==> src/rtl/grf_arb_pkg.sv <==
// Shared widths and the pending-write FIFO entry type for the GRF write-port arbiter.
package grf_arb_pkg;

    localparam int unsigned REG_AW = 5;
    localparam int unsigned DW     = 32;

    typedef struct packed {
        logic              live;
        logic [REG_AW-1:0] addr;
        logic [DW-1:0]     wd;
        logic [DW-1:0]     pc;
    } grf_entry_t;

endpackage

==> src/rtl/grf_arb_fifo.sv <==
// Pending-write circular buffer: head/tail pointers, per-entry live bits,
// kill-by-address and two hazard match ports over live entries.
module grf_arb_fifo
    import grf_arb_pkg::*;
#(
    parameter int unsigned DEPTH = 4
)
(
    input  logic                    clk,
    input  logic                    reset,
    input  logic                    i_push,
    input  grf_entry_t              i_push_entry,
    input  logic                    i_pop,
    input  logic                    i_kill_en,
    input  logic [REG_AW-1:0]       i_kill_addr,
    input  logic [REG_AW-1:0]       i_rd_a1,
    input  logic [REG_AW-1:0]       i_rd_a2,
    output grf_entry_t              o_head,
    output logic [$clog2(DEPTH):0]  o_count,
    output logic                    o_hit1,
    output logic                    o_hit2
);

    localparam int unsigned PW = $clog2(DEPTH);

    logic [PW-1:0]     r_head;
    logic [PW-1:0]     r_tail;
    logic [PW:0]       r_count;
    logic [DEPTH-1:0]  r_live;
    logic [REG_AW-1:0] r_addr [DEPTH];
    logic [DW-1:0]     r_wd   [DEPTH];
    logic [DW-1:0]     r_pc   [DEPTH];

    always_ff @(posedge clk or posedge reset) begin
        if (reset) begin
            r_head  <= '0;
            r_tail  <= '0;
            r_count <= '0;
        end else begin
            if (i_push) r_tail <= r_tail + PW'(1);
            if (i_pop)  r_head <= r_head + PW'(1);
            case ({i_push, i_pop})
                2'b10:   r_count <= r_count + (PW+1)'(1);
                2'b01:   r_count <= r_count - (PW+1)'(1);
                default: r_count <= r_count;
            endcase
        end
    end

    // Live bit cleared on pop so that live always implies an occupied slot.
    always_ff @(posedge clk or posedge reset) begin
        if (reset) begin
            r_live <= '0;
        end else begin
            for (int unsigned i = 0; i < DEPTH; i++) begin
                if (i_pop && (PW'(i) == r_head))
                    r_live[i] <= 1'b0;
                else if (i_kill_en && (r_addr[i] == i_kill_addr))
                    r_live[i] <= 1'b0;
                if (i_push && (PW'(i) == r_tail))
                    r_live[i] <= i_push_entry.live;
            end
        end
    end

    always_ff @(posedge clk) begin
        if (i_push) begin
            r_addr[r_tail] <= i_push_entry.addr;
            r_wd[r_tail]   <= i_push_entry.wd;
            r_pc[r_tail]   <= i_push_entry.pc;
        end
    end

    always_comb begin
        o_head.live = r_live[r_head];
        o_head.addr = r_addr[r_head];
        o_head.wd   = r_wd[r_head];
        o_head.pc   = r_pc[r_head];
    end

    assign o_count = r_count;

    always_comb begin
        o_hit1 = 1'b0;
        o_hit2 = 1'b0;
        for (int unsigned i = 0; i < DEPTH; i++) begin
            if (r_live[i] && (r_addr[i] == i_rd_a1)) o_hit1 = 1'b1;
            if (r_live[i] && (r_addr[i] == i_rd_a2)) o_hit2 = 1'b1;
        end
        o_hit1 = o_hit1 && (i_rd_a1 != '0);
        o_hit2 = o_hit2 && (i_rd_a2 != '0);
    end

endmodule

==> src/rtl/grf_wport_arb.sv <==
// GRF write-port arbiter: W-stage writes win, auxiliary results drain from a pending FIFO.
// Optional starvation counter / stall_req enabled by defining GRF_ARB_STARVE_EN.
module grf_wport_arb
    import grf_arb_pkg::*;
#(
    parameter int unsigned DEPTH        = 4,
    parameter int unsigned STARVE_LIMIT = 8
)
(
    input  logic              clk,
    input  logic              reset,
    input  logic              p_we,
    input  logic [REG_AW-1:0] p_addr,
    input  logic [DW-1:0]     p_wd,
    input  logic [DW-1:0]     p_pc,
    input  logic              x_valid,
    output logic              x_ready,
    input  logic [REG_AW-1:0] x_addr,
    input  logic [DW-1:0]     x_wd,
    input  logic [DW-1:0]     x_pc,
    input  logic [REG_AW-1:0] rd_a1,
    input  logic [REG_AW-1:0] rd_a2,
    output logic              pend_hit1,
    output logic              pend_hit2,
    output logic              stall_req,
    output logic              regWrite,
    output logic [REG_AW-1:0] A3,
    output logic [DW-1:0]     WD,
    output logic [DW-1:0]     wpc
);

    localparam int unsigned PW = $clog2(DEPTH);

    if ((DEPTH < 2) || ((DEPTH & (DEPTH - 1)) != 0)) begin : g_bad_depth
        $error("grf_wport_arb: DEPTH must be a power of two >= 2");
    end
    if ((STARVE_LIMIT < 1) || (STARVE_LIMIT > 255)) begin : g_bad_limit
        $error("grf_wport_arb: STARVE_LIMIT must be 1..255");
    end

    logic        w_p_wr;
    logic        w_push;
    logic        w_pop;
    logic        w_empty;
    logic        w_head_live;
    logic [PW:0] w_count;
    grf_entry_t  w_push_entry;
    grf_entry_t  w_head;

    assign w_p_wr  = p_we && (p_addr != '0);
    assign x_ready = (w_count < (PW+1)'(DEPTH));
    assign w_push  = x_valid && x_ready && (x_addr != '0);
    assign w_empty = (w_count == '0);
    assign w_head_live = !w_empty && w_head.live;
    // Dead heads always retire; live heads only when P leaves the port free.
    assign w_pop = !w_empty && (!w_head.live || !w_p_wr);

    always_comb begin
        w_push_entry.live = !(w_p_wr && (x_addr == p_addr));
        w_push_entry.addr = x_addr;
        w_push_entry.wd   = x_wd;
        w_push_entry.pc   = x_pc;
    end

    grf_arb_fifo #(.DEPTH(DEPTH)) u_fifo (
        .clk          (clk),
        .reset        (reset),
        .i_push       (w_push),
        .i_push_entry (w_push_entry),
        .i_pop        (w_pop),
        .i_kill_en    (w_p_wr),
        .i_kill_addr  (p_addr),
        .i_rd_a1      (rd_a1),
        .i_rd_a2      (rd_a2),
        .o_head       (w_head),
        .o_count      (w_count),
        .o_hit1       (pend_hit1),
        .o_hit2       (pend_hit2)
    );

    always_comb begin
        regWrite = 1'b0;
        A3       = '0;
        WD       = '0;
        wpc      = '0;
        if (w_p_wr) begin
            regWrite = 1'b1;
            A3       = p_addr;
            WD       = p_wd;
            wpc      = p_pc;
        end else if (w_head_live) begin
            regWrite = 1'b1;
            A3       = w_head.addr;
            WD       = w_head.wd;
            wpc      = w_head.pc;
        end
    end

`ifdef GRF_ARB_STARVE_EN
    logic [7:0] r_starve;

    always_ff @(posedge clk or posedge reset) begin
        if (reset)
            r_starve <= '0;
        else if (w_pop)
            r_starve <= '0;
        else if (w_head_live && w_p_wr && (r_starve != 8'(STARVE_LIMIT)))
            r_starve <= r_starve + 8'd1;
    end

    assign stall_req = (r_starve == 8'(STARVE_LIMIT));
`else
    assign stall_req = 1'b0;
`endif

endmodule

==> config.mk <==
export PLATFORM = ihp-sg13g2
export DESIGN_NAME = grf_wport_arb
export DESIGN_NICKNAME = d
export VERILOG_FILES = /design/src/rtl/grf_arb_pkg.sv /design/src/rtl/grf_arb_fifo.sv /design/src/rtl/grf_wport_arb.sv
export SDC_FILE = /design/constraint.sdc
export NUM_CORES = 1
export LEC_CHECK = 0
export ABC_AREA = 1
export BUFFER_PORTS_ARGS = -buffer_cell sg13g2_buf_2
export CORE_MARGIN = 35
export CORE_UTILIZATION = 60
export DETAILED_ROUTE_END_ITERATION = 10
export GPL_ROUTABILITY_DRIVEN = 0
export GPL_TIMING_DRIVEN = 0
export PLACE_DENSITY = 0.85
export SLEW_MARGIN = 20
export SYNTH_ARGS = -nofsm -noshare
export SYNTH_HDL_FRONTEND = slang
export SYNTH_SLANG_ARGS = --single-unit
==> constraint.sdc <==
create_clock -name clk -period 2.5 [get_ports clk]
set_input_delay 0.5 -clock clk [delete_from_list [all_inputs] [get_ports clk]]
set_output_delay 0.5 -clock clk [all_outputs]
set_load 0.05 [all_outputs]
# Word-level counts from Yosys, hierarchy flattened

Memory sizes are Yosys's and may differ from the RTL's.
Index checks and enable logic that the tools add are counted.
W data, S select, Z words.

Flip-flop bits (word level): 11
Memory bits (writable): 276
Bits of input ports: 152
Output and inout bits: 74
Logic and storage cells: 115
Memories: 3

Add/sub/neg operators: 4
$lt $le $gt $ge: 2
Eq/ne operators: 21
Muxes and demuxes: 33
Reductions and logical operators: 45

Memory list:

| name          | depth | bits a word | read ports | clocked after memory_dff | write ports | RTL line           | RTL |
|---|---|---|---|---|---|---|---|
| u_fifo.r_pc   | 4     | 32          | 1          | 0                        | 1           | grf_arb_fifo.sv:32 | `logic [DW-1:0] r_pc [DEPTH];` |
| u_fifo.r_wd   | 4     | 32          | 1          | 0                        | 1           | grf_arb_fifo.sv:31 | `logic [DW-1:0] r_wd [DEPTH];` |
| u_fifo.r_addr | 4     | 5           | 5          | 0                        | 1           | grf_arb_fifo.sv:30 | `logic [REG_AW-1:0] r_addr [DEPTH];` |

Operators with widths:

| cell                  | number |
|---|---|
| $mux W32              | 4 |
| $eq A5 B5 Y1          | 13 |
| $logic_and A1 B1 Y1   | 28 |
| $mux W1               | 25 |
| $reduce_bool A5 Y1    | 4 |
| $reduce_bool A3 Y1    | 4 |
| $mux W5               | 2 |
| $eq A2 B2 Y1 const A  | 4 |
| $pmux W3 S2           | 1 |
| $add A2 B1 Y2 const B | 2 |
| $eq A1 B2 Y1 const A  | 2 |
| $logic_not A1 Y1      | 4 |
| $logic_not A2 Y1      | 2 |
| $add A3 B1 Y3 const B | 1 |
| $logic_not A3 Y1      | 1 |
| $lt A2 B3 Y1 const B  | 1 |
| $lt A3 B3 Y1 const B  | 1 |
| $sub A3 B1 Y3 const B | 1 |
| $bmux W1 S2           | 1 |
| $eq A2 B1 Y1 const B  | 1 |
| $eq A2 B2 Y1 const B  | 1 |
| $reduce_bool A2 Y1    | 1 |
| $logic_or A1 B1 Y1    | 1 |

# Logic depth before layout (Yosys ltp)

Gate-level depths: netlist of run 1.

Depth after elaboration: 8
Depth in mapped cells: 13
Depth with buffers taken out: 12

# Cells and area by module

A second synthesis of run 1 with hierarchy kept.

Cells, all modules: 1819
Area total of the unflattened synthesis: 28333.7 um^2

By module, submodules not included:

| module        | times used | cells an instance | area an instance (um^2) | seq. area each (um^2) |
|---|---|---|---|---|
| grf_arb_fifo  | 1          | 1476              | 24899.1                 | 14059.8 |
| grf_wport_arb | 1          | 343               | 3434.7                  | 0.0 |

# Least setup slack after synthesis of run 1

OpenSTA, ideal clock, no wires.

Path type: input-to-output
Start: in p_addr[1]
End: out A3[0]
Arrival time: 1511 ps
Required time: 2000 ps
Setup slack: 489 ps
Stages: 8
Path buffers: 4
Cells stage by stage: buf_8 -> nor3_2 -> a21oi_2 -> buf_4 -> buf_4 -> buf_2 -> a21o_1 -> o21ai_1

Cells in the longest elaborated chain, start to end: 3

RTL lines:

| item                | RTL line            | RTL |
|---|---|---|
| start: declaration  | grf_wport_arb.sv:13 | `input logic [REG_AW-1:0] p_addr,` |
| $reduce_bool A5 Y1  | grf_wport_arb.sv:50 | `assign w_p_wr = p_we && (p_addr != '0);` |
| $logic_and A1 B1 Y1 | grf_wport_arb.sv:50 |  |
| $mux W5             | grf_wport_arb.sv:86 | `if (w_p_wr) begin` |
| end: declaration    | grf_wport_arb.sv:27 | `output logic [REG_AW-1:0] A3,` |

Every way passes these cells.

# Final worst setup path of run 1

Start: in p_addr[0]
End: out WD[24]

Cells in the longest elaborated chain, start to end: 3

RTL lines:

| item                | RTL line            | RTL |
|---|---|---|
| $reduce_bool A5 Y1  | grf_wport_arb.sv:50 |  |
| $logic_and A1 B1 Y1 | grf_wport_arb.sv:50 |  |
| $mux W32            | grf_wport_arb.sv:86 |  |
| end: declaration    | grf_wport_arb.sv:28 | `output logic [DW-1:0] WD,` |

Every way passes these cells.

==> reports/metrics.yaml, run 1 <==
yosys.area.top_type_share_pct: 53.0
rows: 54
peakVddDrop_uv: 12100
synth_comb_area_leader: "compound AO/OA/AOI/OAI gates"
syn_to_final_growth_pct: 25.8
crit_path_start_kind: "input port"
setup_viol: 0
final_core_util_pct: 77.9
via_per_inst: 6.22
yosys-top-cells-area: "dfrbpq_1, o21ai_1, nand2_1"
antennaDiodeCount: 0
slew_headroom_pct: 84.5
initial_utilization_pct: 61.9
r2r-start: "u_fifo.o_count[2]"
synth_cell_types: 31
critPathMaxFanout: 8
grt_pass1_wl_um: 109000
fillers: 1816
finalClockSkew_ns: 0.00945
crit_slowest_cell: "buf_1"
h-tree-depth: 3
endpoint_kind: "output pin"
drive_gt1_share_pct: 17.3
synth_top_cell_by_area: "dfrbpq_1"
max_slew.worst_pin.slew_ns: 0.390
pin_count: 226
grt_pass1_vias: 13800
hold_path_startpoint: "u_fifo.r_pc[2][1]"
yosys.area_share.simple_pct: 12.6
synth_ff_type: "dfrbpq_1"
dp_hpwl_um: 59100
cp.required_ns: 2.00
dieArea_sq_um: 78600
cpPeakStageDelay_ns: 0.24
crit_type: "input port to output pin"
antenna_left: 0
antenna_found_initial: 0
syn_inst: 1611
fin_crit_ns: 2.40
track_usage_pct: 12.3
syn_area_sq_um: 26600
cp_cell_sequence: "buf_4 -> nor3_2 -> a21oi_2 -> buf_4 -> buf_2 -> buf_1 -> buf_1 -> nand2_1 -> o21ai_1 -> buf_2"
tritoncts: "built"
dieHeight_um: 280
synthMuxAreaShare_pct: 0.0683
p_leak_nw: 832
power_mw: 20.1
hold_viol: 0
layout.nets: 2413
clockRootBuffer: "buf_8"
fin_crit_sh_pct: 95.9
dr.pass1.iters: 5
grt_remaining_overflow: 0
cts.sinks: 287
route.detailed.drc: 0
drv_fanout: 0
cts_buffers: 45
taps: 0
path_clk_slew_ns: 0.03
clkLatencyLatePin_ns: 0.31
synth_xor_area_share_pct: 2.57
avgSynthCellArea_sq_um: 16.5
vias: 14100
status: "finished, final reports clean"
ys_seq_area_share_pct: 53.0
hold_class: "register to register"
port_buffers: 215
coreArea_sq_um: 42900
grt_max_degree: 11
wl_um: 75300
arrival_ns: 1.90
p_per_area_nw_per_um2: 601
synth_compound_area_share_pct: 22.1
synth_seq_cells: 287
whs_ns: 0.291
max_cap_violations: 0
fmax_mhz: 417
yosys_warnings: 1
wire_per_inst_um: 33.3
cts_max_path_buffers: 3
worst-path-buf-inv: 6
die_w_um: 280
rsz0062_at_grt: "false"
drt_iter0_drc: 1262
ys_top_cells_by_count: "dfrbpq_1, nand2_1, o21ai_1, nor2_1, a21oi_1"
drv_slew: 0
yosysMostFrequentCell: "dfrbpq_1"
critPathLaunch: "p_addr[0]"
crit_family: "buffers and inverters"
-- layout make-up --
type                            instances  area [sq um]  area share, %
Buffer                                147          1980           5.94
Tie cell                              277          2010           6.02
Multi-Input combinational cell       1069          9910           29.7
Sequential cell                       287         14100           42.1
Inverter                              106           595           1.78
Timing Repair Buffer                  328          2820           8.44
Clock buffer                           49          2030           6.07
Clock inverter                          1          5.44         0.0163
-- power by group --
part	switching [mW]	internal, mW
Sequential	0.743	9.13
Combinational	3.95	2.30
Clock	1.37	2.58
Total	6.06	14.0
-- placed cells by master (no fill, tap or decap), drive strengths merged --
master / n
o21ai: 226
tielo: 1
xor2: 17
a21o: 69
buf: 524
mux2: 1
a22oi: 140
nor2b: 4
a221oi: 7
nand4: 12
nand3: 9
nand2: 241
nor2: 151
dfrbpq: 287
nor4: 7
xnor2: 30
tiehi: 276
nor3: 10
inv: 107
a21oi: 144
nand2b: 1
-- state kept, by name, summed over array words and instances (netlist names) --
name	cells
u_fifo.r_pc	128
u_fifo.r_wd	128
u_fifo.r_live	4
u_fifo.r_addr	20
u_fifo.r_tail	2
u_fifo.r_head	2
u_fifo.o_count	3
-- through the flow --
step / setup slack, ns / TNS, ns / area (sq um) / cells
6_report: 0.102 / 0 / 33400 / 2264
5_1_grt: 0.00750 / 0 / 33400 / 2264
4_1_cts: 0.00887 / 0 / 33400 / 2261
3_5_place_dp: -0.306 / -2.79 / 31300 / 2211
3_3_place_gp: 0.0568 / 0 / 30500 / 2101
2_1_floorplan: 0.489 / 0 / 28500 / 1886
-- repair_timing --
action,in CTS,in global routing
endpoints found under the setup margin,40,8
setup buffers,0,2
resized for setup,11,7
hold buffers,0,0
pin swaps,0,1
hold endpoints to repair,0,0
-- per-layer routing --
| layer | vias to the layer above | global-route usage, % | routed length [um] | share of wire [%] |
|---|---|---|---|---|
| Metal5 | - | 0 | 166 | 0.22 |
| Metal3 | 800 | 18.8 | 32300 | 43 |
| Metal2 | 6527 | 30.7 | 36800 | 49 |
| Metal1 | 6744 | - | - | - |
| Metal4 | 15 | 0.865 | 6090 | 8.1 |
-- logic make-up after synthesis --
group / count (synthesis)
AOI/OAI and AO/OA: 586
xor gates and xnor gates: 47
DFF: 287
and+or+nand+nor: 435
other: 2
buffers and inverters: 253
muxes: 1
-- final timing paths --
path,endpoint,slack (ns),cells after the start
max,WD[24],0.10,10
min in group asynchronous,u_fifo.o_count[2],0.48,2
min reg2reg,u_fifo.r_pc[2][1],0.29,2
min,u_fifo.r_pc[2][1],0.29,2
max in group asynchronous,u_fifo.r_live[1],1.67,3
max reg2reg,u_fifo.r_pc[3][27],0.68,9
-- worst reg2reg max path, stage delays in order, from the launching register on --
cell,delay [ns]
dfrbpq_1,0.19
nor2b_1,0.08
nand2_2,0.16
nor3_2,0.13
buf_4,0.15
buf_8,0.09
buf_1,0.29
buf_4,0.21
buf_1,0.24
a21oi_1,0.13
Power figures use the tool's default switching activity.
==> run 2: changes to the inputs <==
==> constraint.sdc (replaced) <==
create_clock -name clk -period 2.5 [get_ports clk]
set_input_delay 0.75 -clock clk [delete_from_list [all_inputs] [get_ports clk]]
set_output_delay 0.75 -clock clk [all_outputs]
set_load 0.05 [all_outputs]
==> run 2 against run 1 <==
Compared with the run above:
- the run now ends with setup timing unresolved
- total power rose by 2.3%
- worst hold slack barely moved
- largest cell class unchanged
- sequential share of layout area fell by 1.5 points
- clock-buffer cell count did not move
==> reports/metrics.yaml, run 2 (same netlist as run 1, synthesis figures left out) <==
status: "finished with violations"
violations: "setup timing"
drive_gt1_share_pct: 19.2
whs_ns: 0.291
gr-usage-metal4_pct: 1.11
clockRootBuffer: "buf_8"
coreArea_sq_um: 42900
holdPathEnd: "u_fifo.o_count[0]"
top_regs: "u_fifo.r_pc: 128 flops, u_fifo.r_wd: 128 flops, u_fifo.r_addr: 20 flops"
hold_path_startpoint: "u_fifo.o_count[0]"
drv_slew: 0
p_leak_nw: 815
final_cell_mix: "dfrbpq_1, tiehi, nand2_1, o21ai_1, buf_2"
setup_viol: 56
endpoint_kind: "output pin"
crit_path_start_kind: "input port"
pin_count: 226
fmax_mhz: 382
final-instance-count-excl-fill: 2275
worst_r2r_endpoint: "u_fifo.r_pc[3][14]"
fin_crit_ns: 2.62
grt.metal3_usage_pct: 19.3
initial_utilization_pct: 61.9
p_per_area_nw_per_um2: 592
cp.required_ns: 1.75
cts.sinks: 287
dr.pass1.iters: 5
holdBufCountCts: 0
track_usage_pct: 12.6
arrival_ns: 1.87
cts_buffers: 45
drt_iter0_drc: 1300
dp.cells: 2211
vias: 14800
peakVddDrop_uv: 18400
wire_per_inst_um: 34.7
final_common_cell: "dfrbpq_1"
dieHeight_um: 280
fillers: 1634
crit_type: "input port to output pin"
r2r_slack_ns: 0.55
rows: 54
dp_hpwl_um: 58800
rsz0062_at_grt: "true"
die_w_um: 280
port_buffers: 215
h-tree-depth: 3
layout.nets: 2424
critPathMaxFanout: 8
cts_max_path_buffers: 3
grt_max_degree: 11
finalClockSkew_ns: 0.00813
path_clk_slew_ns: 0.02
taps: 0
top_usage_layer: "Metal2"
drv_fanout: 0
antenna_left: 0
setup_ws_ns: -0.120
fin_crit_sh_pct: 105
r2r_cells: 9
clkLatencyLatePin_ns: 0.31
grt_pass1_wl_um: 112000
antenna_found_initial: 0
register_area_sq_um: 14100
max_cap_violations: 0
whs_path_depth: 1
r2r-start: "u_fifo.o_count[2]"
dieArea_sq_um: 78600
wl_um: 79000
hold_class: "register to register"
place_area_sq_um: 31300
grt_remaining_overflow: 0
via_per_inst: 6.49
hold_viol: 0
max_slew.worst_pin.slew_ns: 0.422
antennaDiodeCount: 0
final_core_util_pct: 80.8
syn_to_final_growth_pct: 30.5
slew_headroom_pct: 83.2
grt_pass1_vias: 14100
multi_input_area_sq_um: 9910
route.detailed.drc: 0
metal2_usage_pct: 31.4
tritoncts: "built"
fin_area_sq_um: 34700
[run 2: where the power goes]
group	internal [mW]	total [mW]	switching, mW
combinational	2.56	6.67	4.12
clock	2.58	3.95	1.37
sequential	9.13	9.90	0.771
[run 2: repair_timing]
action                     in CTS  in global routing
hold endpoints to repair        0                  0
gates resized for setup       126                 56
setup endpoints to repair      67                 70
setup buffers                  12                  4
pin swaps                       3                 11
[run 2: worst max path at each step]
stage	start	to	slack [ns]
after floorplan	p_addr[1]	A3[0]	-0.01
after global placement	p_addr[0]	A3[3]	-0.26
after detailed placement	p_addr[0]	WD[28]	-0.61
after CTS	p_addr[4]	A3[2]	-0.08
after global routing	p_addr[3]	WD[29]	-0.17
final	p_addr[3]	WD[2]	-0.12
[run 2: critical path, stage by stage]
cell     delay [ns]
buf_8          0.07
nor2_1         0.10
a21oi_2        0.09
buf_8          0.10
buf_16         0.07
buf_8          0.08
buf_16         0.07
buf_16         0.07
a21o_1         0.14
o21ai_1        0.14
buf_4          0.17
[run 2: final cells by class]
type / instances / share of cell area (%)
buffer: 145 / 6.63
clock buffer: 49 / 5.85
tie: 277 / 5.80
multi-input combinational: 1069 / 28.6
clock inverter: 1 / 0.0157
inverter: 106 / 1.72
timing repair buffer: 341 / 10.8
sequential: 287 / 40.6
[run 2: layer usage]
metal | vias to the layer above | routed length (um)
Metal1 | 6781 | -
Metal2 | 6921 | 38400
Metal3 | 1035 | 33400
Metal4 | 19 | 7090
Metal5 | - | 108
[run 2: metrics by stage]
stage | setup TNS, ns | power, mW | setup WS [ns]
after floorplan | -0.460 | 13.7 | -0.0115
after global placement | -5.59 | 15.3 | -0.261
after detailed placement | -28.43 | 15.9 | -0.611
after CTS | -1.81 | 20.0 | -0.0833
after global routing | -7.19 | 21.3 | -0.171
final | -3.09 | 20.5 | -0.120
